==> src/rtl/four_bit_twos_complement_pkg.sv <==
// Shared definitions for the registered two's-complement negator:
// default width, most-negative constant and a reference negate helper.
package twos_pkg;

  localparam int DEFAULT_WIDTH = 4;

  localparam logic [DEFAULT_WIDTH-1:0] MOST_NEG = {1'b1, {(DEFAULT_WIDTH-1){1'b0}}};

  function automatic logic [DEFAULT_WIDTH-1:0] twos_neg(input logic [DEFAULT_WIDTH-1:0] x);
    return ~x + DEFAULT_WIDTH'(1);
  endfunction

endpackage

==> src/rtl/four_bit_twos_complement_if.sv <==
// Operand/result bundle for the negator; ovf exists only when
// TWOS_OVF_FLAG_EN is defined.
interface four_bit_twos_complement_if
  import twos_pkg::*;
#(
  parameter int WIDTH = DEFAULT_WIDTH
);

  logic [WIDTH-1:0] a;
  logic [WIDTH-1:0] b;
`ifdef TWOS_OVF_FLAG_EN
  logic             ovf;

  modport master (output a, input b, input ovf);
  modport slave  (input a, output b, output ovf);
`else
  modport master (output a, input b);
  modport slave  (input a, output b);
`endif

endinterface

==> src/rtl/four_bit_twos_complement_neg_comb.sv <==
// Pure combinational two's-complement negation, b = (~a) + 1 mod 2^WIDTH.
module twos_neg_comb #(
  parameter int WIDTH = 4
) (
  input  logic [WIDTH-1:0] a,
  output logic [WIDTH-1:0] b
);

  // Carry out of the MSB is dropped by the WIDTH-bit result.
  assign b = ~a + WIDTH'(1);

endmodule

==> src/rtl/four_bit_twos_complement.sv <==
// Registered two's-complement negator, one cycle latency, sync active-high rst.
// Optional overflow flag (a == most-negative) enabled by TWOS_OVF_FLAG_EN.
module four_bit_twos_complement
  import twos_pkg::*;
#(
  parameter int WIDTH = DEFAULT_WIDTH
) (
  input  logic                      clk,
  input  logic                      rst,
  four_bit_twos_complement_if.slave bus
);

  logic [WIDTH-1:0] neg;

  twos_neg_comb #(.WIDTH(WIDTH)) u_neg (
    .a (bus.a),
    .b (neg)
  );

  always_ff @(posedge clk) begin
    if (rst) begin
      bus.b <= '0;
    end else begin
      bus.b <= neg;
    end
  end

`ifdef TWOS_OVF_FLAG_EN
  // Most-negative input has no representable negation; flag it alongside b.
  localparam logic [WIDTH-1:0] MOST_NEG_W = {1'b1, {(WIDTH-1){1'b0}}};

  always_ff @(posedge clk) begin
    if (rst) begin
      bus.ovf <= 1'b0;
    end else begin
      bus.ovf <= (bus.a == MOST_NEG_W);
    end
  end
`endif

endmodule

==> src/flat_wrapper.sv <==
// flat-port wrapper written by rule: the top's interface ports become plain ports
module four_bit_twos_complement_flat import twos_pkg::*;
#(
  parameter int WIDTH = DEFAULT_WIDTH
)
  (clk, rst, bus_a, bus_b);
  four_bit_twos_complement_if #(.WIDTH(WIDTH)) bus_i ();
  input  logic clk;
  input  logic rst;
  input wire logic [$bits(bus_i.a)-1:0] bus_a;
  output wire logic [$bits(bus_i.b)-1:0] bus_b;
  assign bus_i.a = bus_a;
  assign bus_b = bus_i.b;
  four_bit_twos_complement #(.WIDTH(WIDTH)) u_core (.clk(clk), .rst(rst), .bus(bus_i));
endmodule
==> config.mk <==
export PLATFORM = asap7
export DESIGN_NAME = four_bit_twos_complement_flat
export DESIGN_NICKNAME = d
export VERILOG_FILES = /design/src/rtl/four_bit_twos_complement_pkg.sv /design/src/rtl/four_bit_twos_complement_if.sv /design/src/rtl/four_bit_twos_complement_neg_comb.sv /design/src/rtl/four_bit_twos_complement.sv /design/src/flat_wrapper.sv
export SDC_FILE = /design/constraint.sdc
export NUM_CORES = 1
export LEC_CHECK = 0
export ABC_CLOCK_PERIOD_IN_PS = 130
export BUFFER_PORTS_ARGS = -buffer_cell BUFx2_ASAP7_75t_R
export CAP_MARGIN = 20
export CORE_AREA = 1 1 5.1 5.3
export CORNER = TC
export CTS_CLUSTER_SIZE = 28
export DETAILED_ROUTE_END_ITERATION = 8
export DIE_AREA = 0 0 6.1 6.3
export GPL_ROUTABILITY_DRIVEN = 0
export PLACE_DENSITY = 0.35
export SLEW_MARGIN = 10
export SYNTH_ARGS = -nofsm -noshare
export SYNTH_HDL_FRONTEND = slang
export SYNTH_SLANG_ARGS = --single-unit
==> constraint.sdc <==
# times in ps, capacitances in fF
create_clock -name clk -period 130 [get_ports clk]
set_input_delay 19.5 -clock clk [delete_from_list [all_inputs] [get_ports clk]]
set_output_delay 19.5 -clock clk [all_outputs]
set_load 5 [all_outputs]
==> results of run 1 <==
==> through the flow <==
| step | power (uW) | instances |
|---|---|---|
| 2_1_floorplan | 52.9 | 17 |
| 3_3_place_gp | 61.8 | 59 |
| 3_5_place_dp | 61.9 | 59 |
| 4_1_cts | 99.5 | 62 |
| 5_1_grt | 103 | 62 |
| 6_report | 98.6 | 62 |
==> timing repair <==
action                     in CTS  in global routing
setup buffers                   0                  0
setup endpoints to repair       4                  4
gates resized for setup         4                  0
==> tightest hold or removal path, stage by stage <==
cell and delay (ps):
BUFx2 13, INVx1 11, AND3x1 18
==> final timing paths <==
| kind | from | endpoint | slack [ps] |
|---|---|---|---|
| max | u_core.bus.b[2] | bus_b[2] | -4 |
| min | rst | u_core.bus.b[2] | 16 |
==> cell usage in the layout, fill, tap and decap left out <==
cell type	n
BUFx2	8
BUFx3	7
INVx1	5
DFFHQNx1	4
AND2x2	2
XOR2x2	2
OR3x1	1
OAI21x1	1
AND3x1	1
AND2x4	1
==> final cells by class <==
cell class / instances / area [um2]
fill: 85 / 12.0
sequential: 4 / 1.17
timing repair buffer: 12 / 0.977
multi-input combinational: 8 / 0.933
tap: 30 / 0.875
clock buffer: 3 / 0.219
inverter: 5 / 0.219
==> cell families (layout without fill, tap and decap cells) <==
| kind of cell | after synthesis | in the layout | share of synthesized area (%) |
|---|---|---|---|
| DFF | 4 | 4 | 50.3 |
| xor gates and xnor gates | 2 | 2 | 13.8 |
| buffers and inverters | 5 | 20 | 9.43 |
| AOI/OAI and AO/OA | 1 | 1 | 5.03 |
| and+or+nand+nor | 5 | 5 | 21.4 |
==> metal layers <==
metal | global-route usage (%) | up-vias
M7 | 0 | -
M6 | 0 | 0
M5 | 2.50 | 0
M4 | 1.49 | 4
M3 | 1.79 | 14
M2 | 1.84 | 68
M1 | - | 79
==> report_power, final <==
part / switching (uW) / internal (uW) / leakage (uW)
clock: 13.5 / 23.1 / 0.000205
combinational: 9.98 / 12.1 / 0.00210
sequential: 0.649 / 39.2 / 0.000912
total: 24.1 / 74.5 / 0.00322
==> impl_metrics.yaml, run 1 <==
placed_design:
  dp_hpwl_um: 32.6
  pre_cts_ws_ps: -8.67
  placedInstanceArea_um2: 4.11
  port-buffer-count: 9
routing:
  top_layer: "M5"
  routedWlPerCell_um: 0.548
  drtIter0Drc: 0
  viasPerCell: 2.66
  dr.pass1.iters: 1
  dr_wl_m3_um: 9
  route.antenna.remaining_nets: 0
  dr_wl_m4_um: 8
  drt_wl_total_um: 34
  drc: 0
  drt-m2-wl_um: 10
  vias: 165
cts:
  ctsLongestPathBuffers: 2
  cts_root_buf: "BUFx2"
  cts_buffers: 3
  postCtsHoldBufs: 0
  cts_sinks: 4
  cts_tree: "built"
  cts.reportedPaths.clkPinSlew_ps: 9
  htreeDepth: 1
sta:
  final_max_slew_viol_count: 0
  fin_tns_setup_ps: -15.0
  fin_crit_ps: 134
  tightest_slew_ps: 30.0
  fin_crit_sh_pct: 103
  setup_ws_ps: -4.28
  holdWs_ps: 16.1
  rsz0062_at_grt: "true"
  finalSetupViolations: 4
  finalHoldViolCount: 0
  fmax_mhz: 7450
  slew_headroom_pct: 90.6
synth:
  synth_common_cells: "INVx1 (5), DFFHQNx1 (4), AND2x2 (2), XOR2x2 (2)"
  avgSynthCellArea_um2: 0.136
  synth_cell_types: 8
  yosysWarnings: 1
  ys_seq_elements: 4
  synth_seq_area_share_pct: 50.3
  netlist_instances: 17
  synth_nets: 23
  syn_area_um2: 2.32
  synth_area_leaders: "DFFHQNx1 (50%), XOR2x2 (14%), INVx1 (9.4%)"
  yosys.area.top_type: "DFFHQNx1"
  synthFlopType: "DFFHQNx1"
  ys_async_sr_fraction_pct: 0
  synth.most_common_cell: "INVx1"
  synth_top_area_share_pct: 50.3
die:
  io-pin-count: 10
  start_util_pct: 14.1
  die_y_um: 6.30
  rows: 15
  die_x_um: 6.10
  core-area_um2: 16.4
  die_area_um2: 38.4
layout:
  finish.instance_area_um2: 4.39
  drive_above_1_share_pct: 62.5
  fin_util_pct: 26.8
  n_antenna_cell: 0
  num-nets-final: 40
  syn_to_final_growth_pct: 89.3
  top_regs: "u_core.bus.b: 4 flops"
  regMostFlops: "u_core.bus.b"
  largest_register_ff_count: 4
power_and_ir_drop:
  vdd_drop_max_v: 0.00369
  p_leak_uw: 0.00322
  power_density_nw_per_um2: 22500
grt:
  grt_pass1_vias: 199
  grt.total_usage_pct: 1.46
  grt_overflow_total: 0
  grt_pass1_wl_um: 61
  grt_max_degree: 5
critical_path:
  cp_slowest_stage_delay_ps: 47
  crit_fanout: 1
  path_cells: "INVx1 -> BUFx3"
  crit_buf_inv: 2
  worstSetupStartpointType: "flop"
  cp.arrival_ps: 115
  crit_cells: 2
  path_delay_family: "flip-flops"
  end_kind: "output port"
  worstPathRequired_ps: 111
  slowest_stage: "DFFHQNx1"
  worstSetupPathType: "flop to output port"
run:
  drv_cap: 0
worst_hold_path:
  hold_depth: 3
  hold_class: "input port to flop"
run_status:
  violations: "negative setup slack"
  status: "finished with violations"
Note: power is estimated with default switching activity, not from simulation.
==> inputs of run 2 (changes only) <==
CTS_BUF_LIST = BUFx16f_ASAP7_75t_R   (was not set)
==> impl_metrics.yaml, run 2 (same netlist as run 1, synthesis figures left out) <==
run_status:
  status: "finished with violations"
  violations: "negative setup slack"
sta:
  final_max_slew_viol_count: 0
  rsz0062_at_grt: "true"
  finalSetupViolations: 4
  setup_ws_ps: -3.18
  slew_headroom_pct: 90.6
  fin_tns_setup_ps: -10.4
  finalHoldViolCount: 0
  fin_crit_sh_pct: 102
  fin_crit_ps: 133
  fmax_mhz: 7510
  tightest_slew_ps: 30.0
cts:
  cts_buffers: 3
  htreeDepth: 1
  postCtsHoldBufs: 0
  cts.reportedPaths.clkPinSlew_ps: 6
  cts_sinks: 4
  cts_tree: "built"
  ctsLongestPathBuffers: 2
  cts_root_buf: "BUFx16f"
worst_hold_path:
  hold_depth: 3
  hp-start: "rst"
  hold_class: "input port to flop"
  hold_end: "u_core.bus.b[2]"
power_and_ir_drop:
  p_leak_uw: 0.00455
  power_density_nw_per_um2: 48300
  vdd_drop_max_v: 0.0103
die:
  die_x_um: 6.10
  die_y_um: 6.30
  rows: 15
  io-pin-count: 10
  start_util_pct: 14.1
  core-area_um2: 16.4
  die_area_um2: 38.4
critical_path:
  crit_path_start: "u_core.bus.b[2]"
  worstPathRequired_ps: 111
  worstSetupPathType: "flop to output port"
  worstSetupStartpointType: "flop"
  cp.arrival_ps: 114
  crit_fanout: 1
  end_kind: "output port"
grt:
  grt_max_degree: 5
  grt_pass1_wl_um: 62
  grt.total_usage_pct: 1.54
  grt_pass1_vias: 199
  grt_overflow_total: 0
routing:
  drt-m2-wl_um: 11
  route.antenna.remaining_nets: 0
  dr_wl_m4_um: 8
  drtIter0Drc: 0
  routedWlPerCell_um: 0.565
  drc: 0
  viasPerCell: 2.66
  dr.pass1.iters: 1
  vias: 165
  dr_wl_m3_um: 9
  drt_wl_total_um: 35
  top_layer: "M5"
layout:
  layout_common_cells: "BUFx3 (7), INVx1 (5), BUFx2 (5), DFFHQNx1 (4), BUFx16f (3)"
  n_antenna_cell: 0
  regMostFlops: "u_core.bus.b"
  fin_util_pct: 31.3
  num-nets-final: 40
  syn_to_final_growth_pct: 121
  drive_above_1_share_pct: 62.5
  top_regs: "u_core.bus.b: 4 flops"
  final_common_cell: "BUFx3"
  largest_register_ff_count: 4
run:
  drv_cap: 0
placed_design:
  port-buffer-count: 9
  pre_cts_ws_ps: -8.67
  dp_hpwl_um: 32.6
==> run 2: per-stage QoR <==
stage                     area [um2]  power [uW]  hold slack [ps]  instances
after floorplan                 2.32        52.9             26.5         17
after global placement          4.11        61.8             53.0         59
after detailed placement        4.11        61.9             53.3         59
after CTS                       5.13         250             17.6         62
after global routing            5.13         253             19.8         62
final                           5.13         248             17.1         62
==> run 2: final cells by class <==
cell class / count / area, um2
timing repair buffer: 12 / 0.977
sequential: 4 / 1.17
fill: 84 / 11.3
clock buffer: 3 / 0.962
multi-input combinational: 8 / 0.933
inverter: 5 / 0.219
tap: 30 / 0.875
==> run 2: what timing repair did <==
| action | CTS | global route |
|---|---|---|
| resized for setup | 4 | 0 |
| gates cloned | 0 | 0 |
| setup buffers | 0 | 0 |
| pin swaps | 0 | 0 |
| setup endpoints to repair | 4 | 4 |
==> run 2: power by group <==
part           total, uW  switching, uW  internal, uW
clock network        186           27.3           159
logic               22.1           9.98          12.1
registers           40.1          0.653          39.4
==> run 2: critical path, stage by stage (launching register included) <==
cell	delay [ps]
DFFHQNx1	46
INVx1	11
BUFx3	23
==> run 2: worst max-delay path by stage <==
stage                     cells past startpoint  slack, ps         endpoint
after CTS                                     2         -4         bus_b[2]
after floorplan                               3         12  u_core.bus.b[3]
after global placement                        4         -9  u_core.bus.b[3]
final                                         2         -3         bus_b[2]
after global routing                          2         -7         bus_b[2]
after detailed placement                      4         -9  u_core.bus.b[3]
==> run 2: metal layers <==
layer | track usage (%) | vias to the layer above
M1 | - | 79
M2 | 1.94 | 66
M3 | 1.79 | 13
M4 | 1.49 | 7
M5 | 2.83 | 0
M6 | 0 | 0
M7 | 0 | -
